--- src/rtl/vowel_classifier_pkg.sv ---
// Shared constants, state encoding and result-entry layout for vowel_classifier.
package vowel_classifier_pkg;

    localparam int DEF_NUM_CLASSES = 3;
    localparam int DEF_WIDTH       = 8;
    localparam int DEF_FRAC_BITS   = 5;

    localparam int CLASS_W  = 2;
    localparam int MARGIN_W = 8;
    localparam int COUNT_W  = 8;

    // Q3.5 reference levels
    localparam int Q_ONE       = 32;
    localparam int Q_MINUS_ONE = -32;

    typedef enum logic [1:0] {
        ST_IDLE = 2'd0,
        ST_SCAN = 2'd1,
        ST_PUSH = 2'd2
    } state_e;

    // Entry layout, MSB first: {class, code, margin, unknown}
    function automatic int entry_w(input int num_classes);
        return CLASS_W + num_classes + MARGIN_W + 1;
    endfunction

endpackage

--- src/rtl/vowel_classifier_result_fifo.sv ---
// Synchronous result FIFO; a push into a full FIFO is accepted only alongside a pop.
module result_fifo #(
    parameter int DW    = 8,
    parameter int DEPTH = 4
) (
    input  logic          clk,
    input  logic          rst_n,
    input  logic          push_i,
    input  logic [DW-1:0] data_i,
    input  logic          pop_i,
    output logic [DW-1:0] data_o,
    output logic          full_o,
    output logic          empty_o
);

    localparam int AW = (DEPTH > 1) ? $clog2(DEPTH) : 1;
    localparam int CW = $clog2(DEPTH + 1);

    logic [DW-1:0] mem_q [DEPTH];
    logic [DW-1:0] mem_d [DEPTH];
    logic [AW-1:0] wr_ptr_q, wr_ptr_d;
    logic [AW-1:0] rd_ptr_q, rd_ptr_d;
    logic [CW-1:0] count_q, count_d;
    logic          do_push, do_pop;

    function automatic logic [AW-1:0] ptr_inc(input logic [AW-1:0] p);
        return (p == AW'(DEPTH - 1)) ? '0 : p + AW'(1);
    endfunction

    assign full_o  = (count_q == CW'(DEPTH));
    assign empty_o = (count_q == '0);
    assign data_o  = mem_q[rd_ptr_q];
    assign do_pop  = pop_i && !empty_o;
    assign do_push = push_i && (!full_o || do_pop);

    always_comb begin
        mem_d    = mem_q;
        wr_ptr_d = wr_ptr_q;
        rd_ptr_d = rd_ptr_q;
        count_d  = count_q;
        if (do_push) begin
            mem_d[wr_ptr_q] = data_i;
            wr_ptr_d        = ptr_inc(wr_ptr_q);
        end
        if (do_pop) begin
            rd_ptr_d = ptr_inc(rd_ptr_q);
        end
        case ({do_push, do_pop})
            2'b10:   count_d = count_q + CW'(1);
            2'b01:   count_d = count_q - CW'(1);
            default: count_d = count_q;
        endcase
    end

    always_ff @(posedge clk or negedge rst_n) begin
        if (!rst_n) begin
            for (int i = 0; i < DEPTH; i++) begin
                mem_q[i] <= '0;
            end
            wr_ptr_q <= '0;
            rd_ptr_q <= '0;
            count_q  <= '0;
        end else begin
            mem_q    <= mem_d;
            wr_ptr_q <= wr_ptr_d;
            rd_ptr_q <= rd_ptr_d;
            count_q  <= count_d;
        end
    end

endmodule

--- src/rtl/vowel_classifier.sv ---
// Sequential argmax/runner-up classifier over signed network outputs, results queued in a FIFO.
//   state | meaning
//   IDLE  | waiting for VALID_IN, vector latched on acceptance
//   SCAN  | one channel per cycle through the single comparator
//   PUSH  | result entry written to the FIFO (dropped if full without pop)
module vowel_classifier
    import vowel_classifier_pkg::*;
#(
    parameter int NUM_CLASSES = DEF_NUM_CLASSES,
    parameter int WIDTH       = DEF_WIDTH,
    parameter int FRAC_BITS   = DEF_FRAC_BITS,
    parameter int MARGIN_TH   = 16,
    parameter int FIFO_DEPTH  = 4
) (
    input  logic                         CLK,
    input  logic                         RSTN,
    input  logic [NUM_CLASSES*WIDTH-1:0] VALUES_IN,
    input  logic                         VALID_IN,
    output logic [CLASS_W-1:0]           CLASS_OUT,
    output logic [NUM_CLASSES-1:0]       CODE_OUT,
    output logic [MARGIN_W-1:0]          MARGIN_OUT,
    output logic                         UNKNOWN_OUT,
    output logic                         VALID_OUT,
    input  logic                         READY_IN,
    input  logic                         CLEAR_IN,
    output logic                         OVERRUN_OUT,
    output logic [COUNT_W-1:0]           DROP_COUNT
);

    localparam int ENTRY_W = entry_w(NUM_CLASSES);
    localparam logic [MARGIN_W-1:0] MARGIN_TH_L = MARGIN_W'(MARGIN_TH);
    localparam logic signed [WIDTH-1:0] MIN_VAL = {1'b1, {(WIDTH-1){1'b0}}};

    if (FRAC_BITS >= WIDTH || NUM_CLASSES < 2 || NUM_CLASSES > 4) begin : g_bad_params
        $error("vowel_classifier: unsupported parameter combination");
    end

    state_e                       state_q, state_d;
    logic [CLASS_W-1:0]           idx_q, idx_d;
    logic [CLASS_W-1:0]           best_idx_q, best_idx_d;
    logic [NUM_CLASSES*WIDTH-1:0] vals_q, vals_d;
    logic signed [WIDTH-1:0]      best_q, best_d;
    logic signed [WIDTH-1:0]      second_q, second_d;
    logic                         overrun_q, overrun_d;
    logic [COUNT_W-1:0]           drop_cnt_q, drop_cnt_d;

    logic signed [WIDTH-1:0]      cur;
    logic [NUM_CLASSES-1:0]       code;
    logic signed [WIDTH:0]        diff;
    logic [MARGIN_W-1:0]          margin;
    logic                         unknown;
    logic                         push, pop, full, empty;
    logic                         drop_in, drop_push;
    logic [1:0]                   drops;
    logic [COUNT_W:0]             cnt_sum;
    logic [ENTRY_W-1:0]           push_data, head;

    always_comb begin
        cur = '0;
        for (int i = 0; i < NUM_CLASSES; i++) begin
            if (idx_q == CLASS_W'(i)) begin
                cur = vals_q[i*WIDTH +: WIDTH];
            end
            code[i] = ~vals_q[i*WIDTH + WIDTH - 1];
        end
    end

    // best >= second always holds, so the 9-bit difference lies in 0..255
    assign diff      = (WIDTH+1)'(best_q) - (WIDTH+1)'(second_q);
    assign margin    = MARGIN_W'(diff);
    assign unknown   = (margin < MARGIN_TH_L) || best_q[WIDTH-1];
    assign push_data = {best_idx_q, code, margin, unknown};

    always_comb begin
        state_d    = state_q;
        idx_d      = idx_q;
        vals_d     = vals_q;
        best_d     = best_q;
        second_d   = second_q;
        best_idx_d = best_idx_q;
        push       = 1'b0;
        case (state_q)
            ST_IDLE: begin
                if (VALID_IN) begin
                    vals_d     = VALUES_IN;
                    idx_d      = '0;
                    best_d     = MIN_VAL;
                    second_d   = MIN_VAL;
                    best_idx_d = '0;
                    state_d    = ST_SCAN;
                end
            end
            ST_SCAN: begin
                if (cur > best_q) begin
                    second_d   = best_q;
                    best_d     = cur;
                    best_idx_d = idx_q;
                end else if (cur > second_q) begin
                    second_d = cur;
                end
                if (idx_q == CLASS_W'(NUM_CLASSES - 1)) begin
                    state_d = ST_PUSH;
                end else begin
                    idx_d = idx_q + CLASS_W'(1);
                end
            end
            ST_PUSH: begin
                push    = 1'b1;
                state_d = ST_IDLE;
            end
            default: state_d = ST_IDLE;
        endcase
    end

    assign pop       = !empty && READY_IN;
    assign drop_in   = VALID_IN && (state_q != ST_IDLE);
    assign drop_push = push && full && !pop;
    assign drops     = {1'b0, drop_in} + {1'b0, drop_push};
    assign cnt_sum   = {1'b0, drop_cnt_q} + (COUNT_W+1)'(drops);

    always_comb begin
        overrun_d  = overrun_q;
        drop_cnt_d = drop_cnt_q;
        if (CLEAR_IN) begin
            overrun_d  = 1'b0;
            drop_cnt_d = '0;
        end else if (drops != 2'd0) begin
            overrun_d  = 1'b1;
            drop_cnt_d = cnt_sum[COUNT_W] ? '1 : cnt_sum[COUNT_W-1:0];
        end
    end

    always_ff @(posedge CLK or negedge RSTN) begin
        if (!RSTN) begin
            state_q    <= ST_IDLE;
            idx_q      <= '0;
            vals_q     <= '0;
            best_q     <= '0;
            second_q   <= '0;
            best_idx_q <= '0;
            overrun_q  <= 1'b0;
            drop_cnt_q <= '0;
        end else begin
            state_q    <= state_d;
            idx_q      <= idx_d;
            vals_q     <= vals_d;
            best_q     <= best_d;
            second_q   <= second_d;
            best_idx_q <= best_idx_d;
            overrun_q  <= overrun_d;
            drop_cnt_q <= drop_cnt_d;
        end
    end

    result_fifo #(
        .DW    (ENTRY_W),
        .DEPTH (FIFO_DEPTH)
    ) u_fifo (
        .clk     (CLK),
        .rst_n   (RSTN),
        .push_i  (push),
        .data_i  (push_data),
        .pop_i   (pop),
        .data_o  (head),
        .full_o  (full),
        .empty_o (empty)
    );

    assign VALID_OUT   = !empty;
    assign CLASS_OUT   = head[ENTRY_W-1 -: CLASS_W];
    assign CODE_OUT    = head[MARGIN_W+1 +: NUM_CLASSES];
    assign MARGIN_OUT  = head[1 +: MARGIN_W];
    assign UNKNOWN_OUT = head[0];
    assign OVERRUN_OUT = overrun_q;
    assign DROP_COUNT  = drop_cnt_q;

endmodule

--- config.mk ---
export PLATFORM = asap7
export DESIGN_NAME = vowel_classifier
export DESIGN_NICKNAME = d
export VERILOG_FILES = /design/src/rtl/vowel_classifier_pkg.sv /design/src/rtl/vowel_classifier_result_fifo.sv /design/src/rtl/vowel_classifier.sv
export SDC_FILE = /design/constraint.sdc
export NUM_CORES = 1
export LEC_CHECK = 0
export ABC_CLOCK_PERIOD_IN_PS = 870
export CAP_MARGIN = 20
export CORE_MARGIN = 0.5
export CORE_UTILIZATION = 40
export CORNER = TC
export DETAILED_ROUTE_END_ITERATION = 7
export DONT_BUFFER_PORTS = 1
export GPL_TIMING_DRIVEN = 0
export PLACE_DENSITY = 0.6
export SLEW_MARGIN = 20
export SYNTH_ARGS = -nofsm -noshare
export SYNTH_HDL_FRONTEND = slang
export SYNTH_SLANG_ARGS = --single-unit
--- constraint.sdc ---
# times in ps, capacitances in fF
create_clock -name CLK -period 870 [get_ports CLK]
set_clock_uncertainty 10 [all_clocks]
set_input_delay 130.5 -clock CLK [delete_from_list [all_inputs] [get_ports CLK]]
set_output_delay 130.5 -clock CLK [all_outputs]
set_load 0.5 [all_outputs]
==> run summary, run 1 <==
Summed over all cells, the static leakage comes to ~0.08 uW. After detailed placement, the total cell area comes to 108.0 um2. The total congestion overflow after global routing came out at 0. By area the synthesized netlist is led by DFFASRHQNx1_ASAP7_75t_R (45%), AO21x1_ASAP7_75t_R (9.1%), NAND2x1_ASAP7_75t_R (5.2%).

For flop-to-flop paths, the worst setup slack is a little over 300 ps. The repair_antennas step left the layout with diodes totalling 0. The endpoint identified for the worst register-to-register timing path is u_fifo.mem_q[28].

The routed length on M3 came out at 984 um. The total area of multi-input combinational cells came out at around 48 um2. The kind of critical path is register to register.

The routed wire length per instance came out at slightly above 2 um. The M4 routed wirelength is about 130 um. The peak clock frequency supported by timing came out at roughly 1.8 GHz. The final hold violation count came to 0. For this run, asynchronously set or reset flops after synthesis account for 100.0%. Of the cells placed in the final design, the portion with a size suffix greater than 1 is 26.32%. The first-pass iteration count of the detailed router is 4. In the final layout, flip-flops and latches occupy 44.73 um2. The number of design-rule violations left by the first detailed-router iteration came out at 133. The signal on the critical path passes through INVx1 -> AND2x2 -> FAx1 -> INVx1 -> FAx1 -> INVx1 -> FAx1 -> FAx1 -> INVx1 -> FAx1 -> NAND2x1 -> OR3x1 -> AND2x2 -> AND2x2 -> AOI21x1.

The arrival time of data at the critical path endpoint is roughly 600 ps. The slowest stage of the critical path belongs to the cell FAx1_ASAP7_75t_R. After routing, the total negative slack on setup checks comes to 0 ps.

Including well taps, the total number of placed cells is roughly 940. The number of standard-cell rows in the floorplan came out at 58. The number of top-level pins is 53. The worst supply voltage drop on vdd is ~2.3 mV.

The clock transition at the register clock pins on the worst setup and hold paths after CTS came out at around 16 ps. STA classifies the critical path startpoint as a register. The flow ran to the end, and the final reports show no timing, DRC or antenna violations.

The max-slew violation total from the final report came out at 0. In this run the cell area of the synthesized design comes to around 99 um2. The number of setup violations in the final report came out at 0. After synthesis, the mean cell area works out to 0.1409 um2. The power density of the placed cells is between 9000 and 10000 nW/um2. Using the TritonRoute via totals, the vias-per-cell ratio works out to between 6 and 7. The highest net fanout along the worst path came out at 5. Of the post-synthesis cell area, the dominant cell type holds between 40% and 50%. Buffers placed on the I/O ports in this run total 0. The top cell types in the final layout, fill and taps aside, are DFFASRHQNx1_ASAP7_75t_R (118), TIEHIx1_ASAP7_75t_R (118), AO21x1_ASAP7_75t_R (103). At the end of routability-driven placement, the weighted congestion stood at around 0.55. The sink count of the clock tree came out at 118.

Setup repair after global routing left no endpoint under its margin. The HPWL reported at the end of detailed placement came out at around 1400 um. The die footprint came out at about 280 um2. The insertion delay to the later sink of the worst-skew pair is ~84 ps. The maximum clock insertion buffer count came out at 2. The horizontal die dimension is about 17 um.

The total global routing track utilization is between 8 and 9%. The sequential-to-total area share from yosys stat came out at between 40% and 50%. The largest net degree at the start of global routing came out at roughly 120. Post-CTS repair changed the size of 0 cells. Hold timing on the final database bottoms out at a slack of between 10 and 15 ps. The biggest area contributor in the post-synthesis netlist is DFFASRHQNx1_ASAP7_75t_R. The finished cells cover around 110 um2. The hold-fix buffer count after cts came out at 0.

The top flip-flop cell by instance count after synthesis is DFFASRHQNx1_ASAP7_75t_R. The buffer type at the clock tree root is BUFx4_ASAP7_75t_R. The sum of routed wire segments on M2 is ~800 um. For this run, design rule violations remaining after detail routing come to 0.

In this design, the stage delay of the slowest critical-path cell is 138 ps. For the pin with the worst max-slew slack, the measured transition is between 150 and 200 ps. Across the run, the number of max-cap violations was 0. In this run the remaining antenna-violating nets after routing total 0. The worst setup path is captured at a register. The min-delay analysis places its worst path in the category primary input to asynchronous set/reset pin.

The area growth from synthesis to final layout is 13.81%. The minimum clock period came out at between 500 and 600 ps. For this block, the routed nets add up to roughly 2000 um of wire. Together, buffers and inverters on the worst path number 4. Counting the fill cells in the layout gives approximately 1300. Counting stages on the worst path, the most repeated cell is FAx1_ASAP7_75t_R. The fraction of the cycle the final worst path needs is roughly 64%. The data required time of the worst path is between 900 and 1000 ps. The number of cell instances on the worst register-to-register path came out at 15. The number of non-filler instances in the completed layout came out at around 970. The via count of the first global-routing pass is 5979.

The remaining max-slew budget at the tightest pin came out at 37.78%. The first global-routing pass estimated around 3100 um of wire. For this run, the number of Yosys warnings is 1. The number of flip-flops and latches in the synthesized netlist came out at ~120. The count of unique library cells instantiated by Yosys is 40. The initial core utilization is about two fifths.

The TritonCTS clock tree is built. The kind of cell with the highest combined delay along the critical path is adder cells. The standard cell core area came out at 246.1 um2. Counting the buffers created by CTS gives 17. After layout, the worst setup slack is slightly above 300 ps. The count of vias placed by the detailed router came out at just under 7000. The post-CTS setup-driven buffer insertion count came out at 0. The chip height is ~17 um.

The placement-stage worst setup slack came out at a little over 300 ps. At the end of the flow, the number of nets in the layout was slightly below 900. The worst register-to-register path begins at second_q[0]. The gate count of the mapped netlist is about 710. In this run the number of H-tree levels came out at 4.
[cell usage after synthesis, drive strengths merged, types with 4 or more instances]
library cell  count
DFFASRHQN       118
AO21            108
INV              74
NAND2            59
NOR2             45
AND2             43
BUF              38
AND3             37
OA21             33
OA211            28
OR3              26
AOI21            19
OR2              17
XNOR2            11
OAI21            10
AO211             6
FA                6
OR4               4
[final cells by class]
cell class | count | area share [%]
Tie cell | 118 | 4.559
Tap cell | 116 | 2.988
Buffer | 38 | 3.129
Inverter | 74 | 2.949
Clock buffer | 21 | 3.670
Clock inverter | 11 | 0.9530
Sequential cell | 118 | 39.51
Multi-Input combinational cell | 475 | 42.24
[where the power goes]
group | leakage (uW) | internal, uW | switching, uW
combinational | 0.0509 | 273 | 278
sequential | 0.0202 | 241 | 53.1
clock | 0.00752 | 106 | 77.0
[kinds of logic (layout without fill, tap and decap cells)]
| logic type | Yosys count | in the layout | share of synthesized area [%] |
|---|---|---|---|
| compound gates | 218 | 218 | 23.39 |
| other cells | 1 | 118 | 0.04397 |
| simple gates | 236 | 236 | 21.09 |
| fa+ha+maj | 8 | 8 | 1.495 |
| flops | 118 | 118 | 44.97 |
| buf+inv | 112 | 144 | 6.918 |
| xor+xnor | 13 | 13 | 2.096 |
[state kept, by name, indices dropped and copies added (netlist names)]
| signal | count |
|---|---|
| u_fifo.rd_ptr_q | 2 |
| u_fifo.wr_ptr_q | 2 |
| best_q | 8 |
| state_q | 2 |
| best_idx_q | 2 |
| OVERRUN_OUT | 1 |
| u_fifo.count_q | 3 |
| second_q | 8 |
| idx_q | 2 |
| vals_q | 24 |
| DROP_COUNT | 8 |
| u_fifo.mem_q | 56 |
[routing by layer]
| metal | part of all wire, % | up-vias | GRT usage, % |
|---|---|---|---|
| M7 | 0 | - | 0 |
| M6 | 0 | 0 | 0 |
| M5 | 1.5 | 0 | 1.813 |
| M4 | 6.7 | 37 | 1.991 |
| M3 | 50 | 304 | 17.44 |
| M2 | 42 | 3872 | 21.70 |
| M1 | - | 2515 | - |
[through the flow]
step | util (%) | total power, uW
6_report | 46.01 | 1028
4_1_cts | 46.01 | 1031
5_1_grt | 46.01 | 1067
3_5_place_dp | 43.88 | 849.1
3_3_place_gp | 43.88 | 847.2
2_1_floorplan | - | 778.6
[how the worst max path moves through the flow]
stage               cells after the start               end        start
finish                                 15  u_fifo.mem_q[28]  second_q[0]
CTS                                    15  u_fifo.mem_q[28]  second_q[0]
detailed placement                     15  u_fifo.mem_q[28]  second_q[0]
floorplan                              15  u_fifo.mem_q[28]  second_q[0]
global placement                       15  u_fifo.mem_q[28]  second_q[0]
global route                           15  u_fifo.mem_q[14]  second_q[0]
(Power assumes the default switching activity.)
==> inputs of run 2 (changes only) <==
- ABC_CLOCK_PERIOD_IN_PS: 870 -> 450
- PLACE_DENSITY: 0.6 -> 0.62
- clock period: 870 -> 450 ps (I/O delays scaled with it)
==> run 2 against run 1 <==
  * The run now ends with setup timing unresolved
  * Via count increased by 2.0%
  * Count of clock-buffer cells in the layout rose by 2
  * Combinational power grew 110%
  * Die area unchanged
  * Cell count rose by 7.0%
  * Utilization up 2.4 points
==> run summary, run 2 (same netlist as run 1, synthesis figures left out) <==
The signal on the critical path passes through INVx1 -> AND2x2 -> FAx1 -> INVx1 -> FAx1 -> INVx1 -> FAx1 -> FAx1 -> INVx1 -> FAx1 -> FAx1 -> OR3x1 -> AND2x4 -> NAND2x1 -> OA21x2. The power density of the placed cells is 17440 nW/um2 (+92%). The insertion delay to the later sink of the worst-skew pair came out at 85 ps (about the same). The arrival time of data at the critical path endpoint came out at 537 ps (-76 ps). The sink count of the clock tree came to 118 (unchanged). The sum of routed wire length over all layers is 2011 um (+2.1%).

The routed wire length per instance is 1.936 um (-4.6%). TritonCTS built the clock tree. The number of setup violations in the final report is 9 (+9). The residual DRC count is 0 (unchanged). The remaining max-slew budget at the tightest pin came out at 58.40% (+21 points).

The internal power contribution came out at 1273 uW (+110%). The first-pass iteration count of the detailed router came out at 3 (-1). The via count of the first global-routing pass is 6262 (+4.7%). The total global routing track utilization came out at 9.000% (+0.26 points). The worst setup path is launched from a register.

The checks that failed: setup timing. The max-slew violation total from the final report came to 0 (unchanged). The final worst-path setup slack was -32.33 ps (-341.8 ps).

The portion of total power attributed to the clock network came out at 16.8% (-1.0 points). The TritonCTS buffer count was 17 (unchanged). The horizontal die dimension is 16.77 um (unchanged). The number of standard-cell rows in the floorplan came out at 58 (unchanged). The post-route cell area came out at 119.1 um2 (+5.2%). The total of fill cells in the finished design is 1317 (+0.69%). The relative contribution of sequential cells to total power is 27.2% (-1.4 points). The utilization of the core after routing came out at 48.41% (+2.4 points). The HPWL reported at the end of detailed placement came out at 1432 um (-0.94%). The switching part of the total was 38.69% (-1.0 points). The die footprint was 281.2 um2 (unchanged). In the final layout, the registers with the most flip-flops are u_fifo.mem_q x56, vals_q x24. The cell family with the largest share of critical-path delay is adder cells. The endpoint type of the worst setup path is a register. The pin slew with the least headroom to its limit is 133.1 ps (-65.97 ps). The count of port buffers added during placement came out at 0 (unchanged). The fraction of the cycle the final worst path needs came out at 107.2% (+43 points). The number of nets at the end of the flow is 945 (+7.8%). The worst supply voltage drop on vdd was 4.581 mV (+96%).

The cell leakage power came out at 0.08541 uW (+8.7%). The flip-flop count of the largest register after layout is 56 (unchanged). The worst min-delay path category is primary input to register. The clock transition at the register clock pins on the worst setup and hold paths after CTS came out at 14 ps (-2 ps). Setup repair after global routing could not meet its margin everywhere. The peak clock frequency supported by timing is 2.073 GHz (+16%). The maximum clock insertion buffer count is 2 (unchanged). The layout cell share with drive strength beyond 1 is 32.07% (+5.8 points). The top register by number of flip-flops is u_fifo.mem_q.

The largest net degree at the start of global routing was 119 (unchanged). The largest incremental delay on the critical path came out at 71 ps (-67 ps). The switching power came out at 803.8 uW (+97%). The initial core utilization is 40.43% (unchanged). The number of top-level pins came out at 53 (unchanged). Among the stages of the critical path, the cell type that occurs most often is FAx1_ASAP7_75t_R.

The minimum clock period is 482.3 ps (-78.18 ps). The number of buffer and inverter instances along the worst setup path came out at 4 (unchanged). The global-route wire length before repair is 3218 um (+2.9%). The highest-delay cell along the critical path is FAx1_ASAP7_75t_R. Leaving out fill and tap cells, the most frequent cells in the layout are DFFASRHQNx1_ASAP7_75t_R (118), TIEHIx1_ASAP7_75t_R (118), AO21x1_ASAP7_75t_R (103). The count of vias placed by the detailed router came out at 6861 (+2.0%). The area growth from synthesis to final layout is 19.74%. The instance area after placement is 108.0 um2 (unchanged). The placement-stage worst setup slack is -112.4 ps (-415.0 ps). The number of instances in the placed design is 939 (unchanged). The number of design-rule violations left by the first detailed-router iteration came out at 205 (+54%). The number of H-tree branching levels came out at 4 (unchanged). The logic gate share of total power is 56.0% (+2.4 points). The placer's final routability congestion estimate was 0.5763 (+4.0%). The final hold violation count is 0 (unchanged). The number of antenna-violating nets in the routed design is 0 (unchanged). The number of vias per cell came to 6.603 (-4.7%). The highest net fanout along the worst path is 4 (-1). The number of non-filler instances in the completed layout came out at 1039 (+7.0%). The standard cell core area is 246.1 um2 (unchanged).

The run finished, with violations left. The post-route total power was 2077 uW (+100%). The number of antenna diodes is 0 (unchanged). The data required time of the worst path is 504 ps (-418 ps).

The total congestion overflow after global routing came out at 0 (unchanged). The chip height is 16.77 um (unchanged). The critical path in this run is classified as register to register.

The number of max-cap violations is 0 (unchanged). Clock tree synthesis selected as its root buffer the cell BUFx4_ASAP7_75t_R.
run 2: through the flow:
step / setup TNS [ps] / hold WS [ps]
5_1_grt: -398.3 / 0.3372
6_report: -197.2 / 4.269
2_1_floorplan: -176.5 / 36.34
3_3_place_gp: -1123 / 39.25
3_5_place_dp: -1120 / 39.21
4_1_cts: -245.7 / 2.142
run 2: path summary, 6_finish.rpt:
check | slack (ps) | end | cells past startpoint | from
worst max register to register | -32 | u_fifo.mem_q[0] | 15 | second_q[0]
max in group asynchronous | 271 | vals_q[10] | 5 | RSTN
worst min register to register | 48 | OVERRUN_OUT | 1 | OVERRUN_OUT
worst min-delay path | 4 | OVERRUN_OUT | 3 | CLEAR_IN
min in group asynchronous | 20 | u_fifo.mem_q[5] | 4 | RSTN
worst max-delay path | -32 | u_fifo.mem_q[0] | 15 | second_q[0]
run 2: repair_timing:
action	in CTS	in global routing
hold buffers	48	2
setup buffers	9	9
hold endpoints to repair	148	12
pin swaps	8	7
setup endpoints to repair	21	32
run 2: worst register-to-register path, stage delays in order, from the launching register on:
cell and delay [ps]:
DFFASRHQNx1_ASAP7_75t_R 62, INVx1_ASAP7_75t_R 17, AND2x2_ASAP7_75t_R 24, FAx1_ASAP7_75t_R 19, INVx1_ASAP7_75t_R 19, FAx1_ASAP7_75t_R 20
INVx1_ASAP7_75t_R 19, FAx1_ASAP7_75t_R 25, FAx1_ASAP7_75t_R 29, INVx1_ASAP7_75t_R 20, FAx1_ASAP7_75t_R 31, FAx1_ASAP7_75t_R 71
OR3x1_ASAP7_75t_R 39, AND2x4_ASAP7_75t_R 23, NAND2x1_ASAP7_75t_R 12, OA21x2_ASAP7_75t_R 23
run 2: power by group through the flow:
stage	clock network, uW	registers [uW]	logic (uW)
final	348	566	1160
after global routing	362	575	1230
after global placement	0	573	1060
after detailed placement	0	574	1060
after floorplan	0	556	949
after CTS	352	566	1140
run 2: cell type report:
type                            count  area (um2)  area share [%]
Timing Repair Buffer               68       5.672           4.761
Tie cell                          118       5.161           4.333
Inverter                           74       3.353           2.815
Buffer                             38       3.587           3.011
Tap cell                          116       3.383           2.840
Clock buffer                       23       4.374           3.672
Clock inverter                      9      0.7873          0.6610
Multi-Input combinational cell    475       48.07           40.35
Sequential cell                   118       44.73           37.55
run 2: metal layers:
metal	wire (um)	share of wire [%]	vias up	GRT usage (%)
M2	824	41	3892	21.51
M4	125	6.2	35	2.590
M6	0	0	0	0
M5	29	1.4	0	1.742
M1	-	-	2652	-
M3	1031	51	282	18.27
M7	0	0	-	0
==> inputs of run 3 (changes only) <==
- CELL_PAD_IN_SITES_DETAIL_PLACEMENT: unset -> 2
- CELL_PAD_IN_SITES_GLOBAL_PLACEMENT: unset -> 2
- CORE_ASPECT_RATIO: unset -> 2
- CORE_UTILIZATION: 40 -> 39
- PLACE_DENSITY: 0.62 -> 0.81
==> run 3 against run 2 <==
  * The flow still finishes with violations (setup timing)
  * Clock power is 30% higher
  * Sequential cell count stayed put
  * Die area grew 3.1%
  * Via count increased by 6.2%
  * Register-to-register slack lost 11 ps
  * Power up 11%
  * Critical path type unchanged
  * Largest cell class unchanged
==> run summary, run 3 (same netlist as run 1, synthesis figures left out) <==
The residual DRC count is 0 (unchanged). The top cell types in the final layout, fill and taps aside, are DFFASRHQNx1_ASAP7_75t_R (118), TIEHIx1_ASAP7_75t_R (118), AO21x1_ASAP7_75t_R (103). Among all stages on the critical path, the largest delay is contributed by FAx1_ASAP7_75t_R. STA classifies the critical path endpoint as a register.

The pin slew with the least headroom to its limit is 131.0 ps (-2.114 ps). The layout cell share with drive strength beyond 1 is 33.19% (+1.1 points). The sink count of the clock tree came out at 118 (unchanged). The final hold violation count came out at 0 (unchanged). In this design, the largest share of critical-path delay is due to adder cells. The number of top-level pins came out at 53 (unchanged). The number of nets at the end of the flow is 959 (+1.5%). The first-pass iteration count of the detailed router came out at 4 (+1). The number of standard-cell rows in the floorplan was 83 (+43%).

The TritonCTS buffer count came out at 17 (unchanged). The via count of the first global-routing pass came out at 7448 (+19%). The number of design-rule violations left by the first detailed-router iteration is 146 (-29%). The highest net fanout along the worst path is 4 (unchanged).

The count of port buffers added during placement came out at 0 (unchanged). The startpoint identified for the worst register-to-register timing path is second_q[0]. The HPWL reported at the end of detailed placement is 1920 um (+34%).

The power density of the placed cells is 18610 nW/um2 (+6.7%). The initial core utilization came out at 39.52% (-0.90 points). The insertion delay to the later sink of the worst-skew pair is 81 ps (-4 ps).

The number of antenna-violating nets in the routed design is 0 (unchanged). The remaining max-slew budget at the tightest pin came out at 59.06% (+0.66 points). The sum of routed wire length over all layers is 2772 um (+38%).

The cell leakage power is 0.09146 uW (+7.1%). The final reports fail on setup timing. The total of fill cells in the finished design came to 1617 (+23%).

The die footprint came to 289.9 um2 (+3.1%). The placer's final routability congestion estimate came out at 0.5317 (-7.7%). The minimum clock period is 493.0 ps (+10.71 ps). Traced cell by cell, the critical path runs through INVx1 -> AND2x2 -> FAx1 -> INVx1 -> FAx1 -> INVx1 -> FAx1 -> FAx1 -> INVx1 -> FAx1 -> FAx1 -> OR3x1 -> AND2x4 -> NAND2x1 -> OA21x2. The number of H-tree branching levels came out at 4 (unchanged). By startpoint and endpoint, the worst setup path is classified as register to register. The peak clock frequency supported by timing is 2.028 GHz (-2.2%). The clock transition at the register clock pins on the worst setup and hold paths after CTS is 12 ps (-2 ps).

The global-route wire length before repair came out at 4133 um (+28%). The instance area after placement came out at 109.4 um2 (+1.4%). The number of setup violations in the final report was 14 (+5). Relative to the synthesized area, the layout overhead comes to 24.84%. The number of antenna diodes is 0 (unchanged). The run finished, with violations left. The root buffer cell chosen for the clock tree is BUFx8_ASAP7_75t_R.

The max-slew violation total from the final report came out at 0 (unchanged). The number of max-cap violations is 0 (unchanged). Setup repair after global routing could not meet its margin everywhere. The number of cell instances on the worst register-to-register path is 15 (unchanged). The largest net degree at the start of global routing is 119 (unchanged). The worst setup path is launched from a register. By instance count, the cell type seen most on the critical path is FAx1_ASAP7_75t_R. The post-route total power came out at 2311 uW (+11%).

TritonCTS built the clock tree. The maximum clock insertion buffer count was 2 (unchanged). Ranked by flip-flop count, first place goes to u_fifo.mem_q.

The standard cell core area came out at 251.7 um2 (+2.3%). The endpoint of the worst-slack reg-to-reg timing path is u_fifo.mem_q[42]. The utilization of the core after routing is 49.34% (+0.93 points). The total global routing track utilization is 11.79% (+2.8 points).

The number of vias per cell is 6.626 (+0.35%). The largest incremental delay on the critical path came out at 69 ps (-2 ps). The arrival time of data at the critical path endpoint is 541 ps (+4 ps). The data required time of the worst path came out at 498 ps (-6 ps). The number of cells on the worst hold path was 2 (-1). The horizontal die dimension is 12.29 um (-27%). The summed negative setup slack over all endpoints came out at -299.7 ps (-102.5 ps).

The flip-flop count of the largest register after layout is 56 (unchanged). The routed wire length per instance came out at 2.520 um (+30%). The fraction of the cycle the final worst path needs was 109.6% (+2.4 points). The total congestion overflow after global routing came out at 0 (unchanged). The placement-stage worst setup slack is -124.2 ps (-11.83 ps). The worst setup slack for register-to-register paths is -43 ps (-11 ps). The min-delay analysis places its worst path in the category primary input to register. The count of vias placed by the detailed router came out at 7289 (+6.2%). The post-route cell area was 124.2 um2 (+4.3%).

The startpoint identified for the worst hold timing path is READY_IN. The largest registers in the layout are u_fifo.mem_q x56, vals_q x24. For hold timing, the worst endpoint is u_fifo.rd_ptr_q[1]. The worst supply voltage drop on vdd came out at 8.277 mV (+81%).

The final worst-path setup slack came out at -43.04 ps (-10.71 ps). The number of buffer and inverter instances along the worst setup path came out at 4 (unchanged). The chip height is 23.59 um (+41%).
## run 3: cell count changes in the layout (fill, tap and decap cells not counted), moves of 3 or more
cell                 before  now
BUFx3_ASAP7_75t_R        21   32
AND2x4_ASAP7_75t_R        3    6
BUFx10_ASAP7_75t_R       18    4
NAND2x2_ASAP7_75t_R       1    4
BUFx16f_ASAP7_75t_R       0   16
NAND2x1_ASAP7_75t_R      58   55
AND2x2_ASAP7_75t_R       40   37
## run 3: where the power goes
group	switching (uW)	internal (uW)	total [uW]
Sequential	104	467	571
Clock	152	302	454
Combinational	639	646	1290
## run 3: how the worst max path moves through the flow
stage | from | end | slack (ps) | depth (start not counted)
after global routing | second_q[0] | u_fifo.mem_q[28] | -67 | 15
after global placement | second_q[0] | u_fifo.mem_q[28] | -113 | 15
after floorplan | second_q[0] | u_fifo.mem_q[28] | -45 | 15
after detailed placement | second_q[0] | u_fifo.mem_q[14] | -124 | 15
final | second_q[0] | u_fifo.mem_q[42] | -43 | 15
after CTS | second_q[0] | u_fifo.mem_q[14] | -50 | 15
## run 3: metrics by stage
stage	hold WS, ps	instances
after CTS	0.4436	1079
after detailed placement	38.78	989
final	8.443	1100
after global placement	39.42	989
after global routing	5.352	1100
after floorplan	36.34	823
## run 3: area by class of cell
type / instances / area (um2) / area share (%)
multi-input combinational: 475 / 48.52 / 39.07
sequential: 118 / 44.73 / 36.02
timing repair buffer: 81 / 7.028 / 5.659
clock buffer: 23 / 6.371 / 5.130
tie: 118 / 5.161 / 4.156
tap: 166 / 4.841 / 3.898
buffer: 38 / 3.587 / 2.888
inverter: 74 / 3.383 / 2.724
clock inverter: 6 / 0.4811 / 0.3874
timing repair inverter: 1 / 0.08748 / 0.07044
## run 3: repair_timing
item                                    4_1_cts  5_1_grt
setup buffers                                15       16
gates cloned                                  0        2
hold buffers                                 47        2
endpoints found under the setup margin       39       33
hold endpoints to repair                    147        4
pin swaps                                     6       10
## run 3: metal layers
| metal | global-route usage, % | vias to the layer above | part of all wire [%] | wire, um |
|---|---|---|---|---|
| M1 | - | 2677 | - | - |
| M2 | 18.97 | 4300 | 29 | 808 |
| M3 | 31.52 | 268 | 64 | 1783 |
| M4 | 2.538 | 44 | 4.3 | 120 |
| M5 | 2.582 | 0 | 2.1 | 59 |
| M6 | 0 | 0 | 0 | 0 |
| M7 | 0 | - | 0 | 0 |
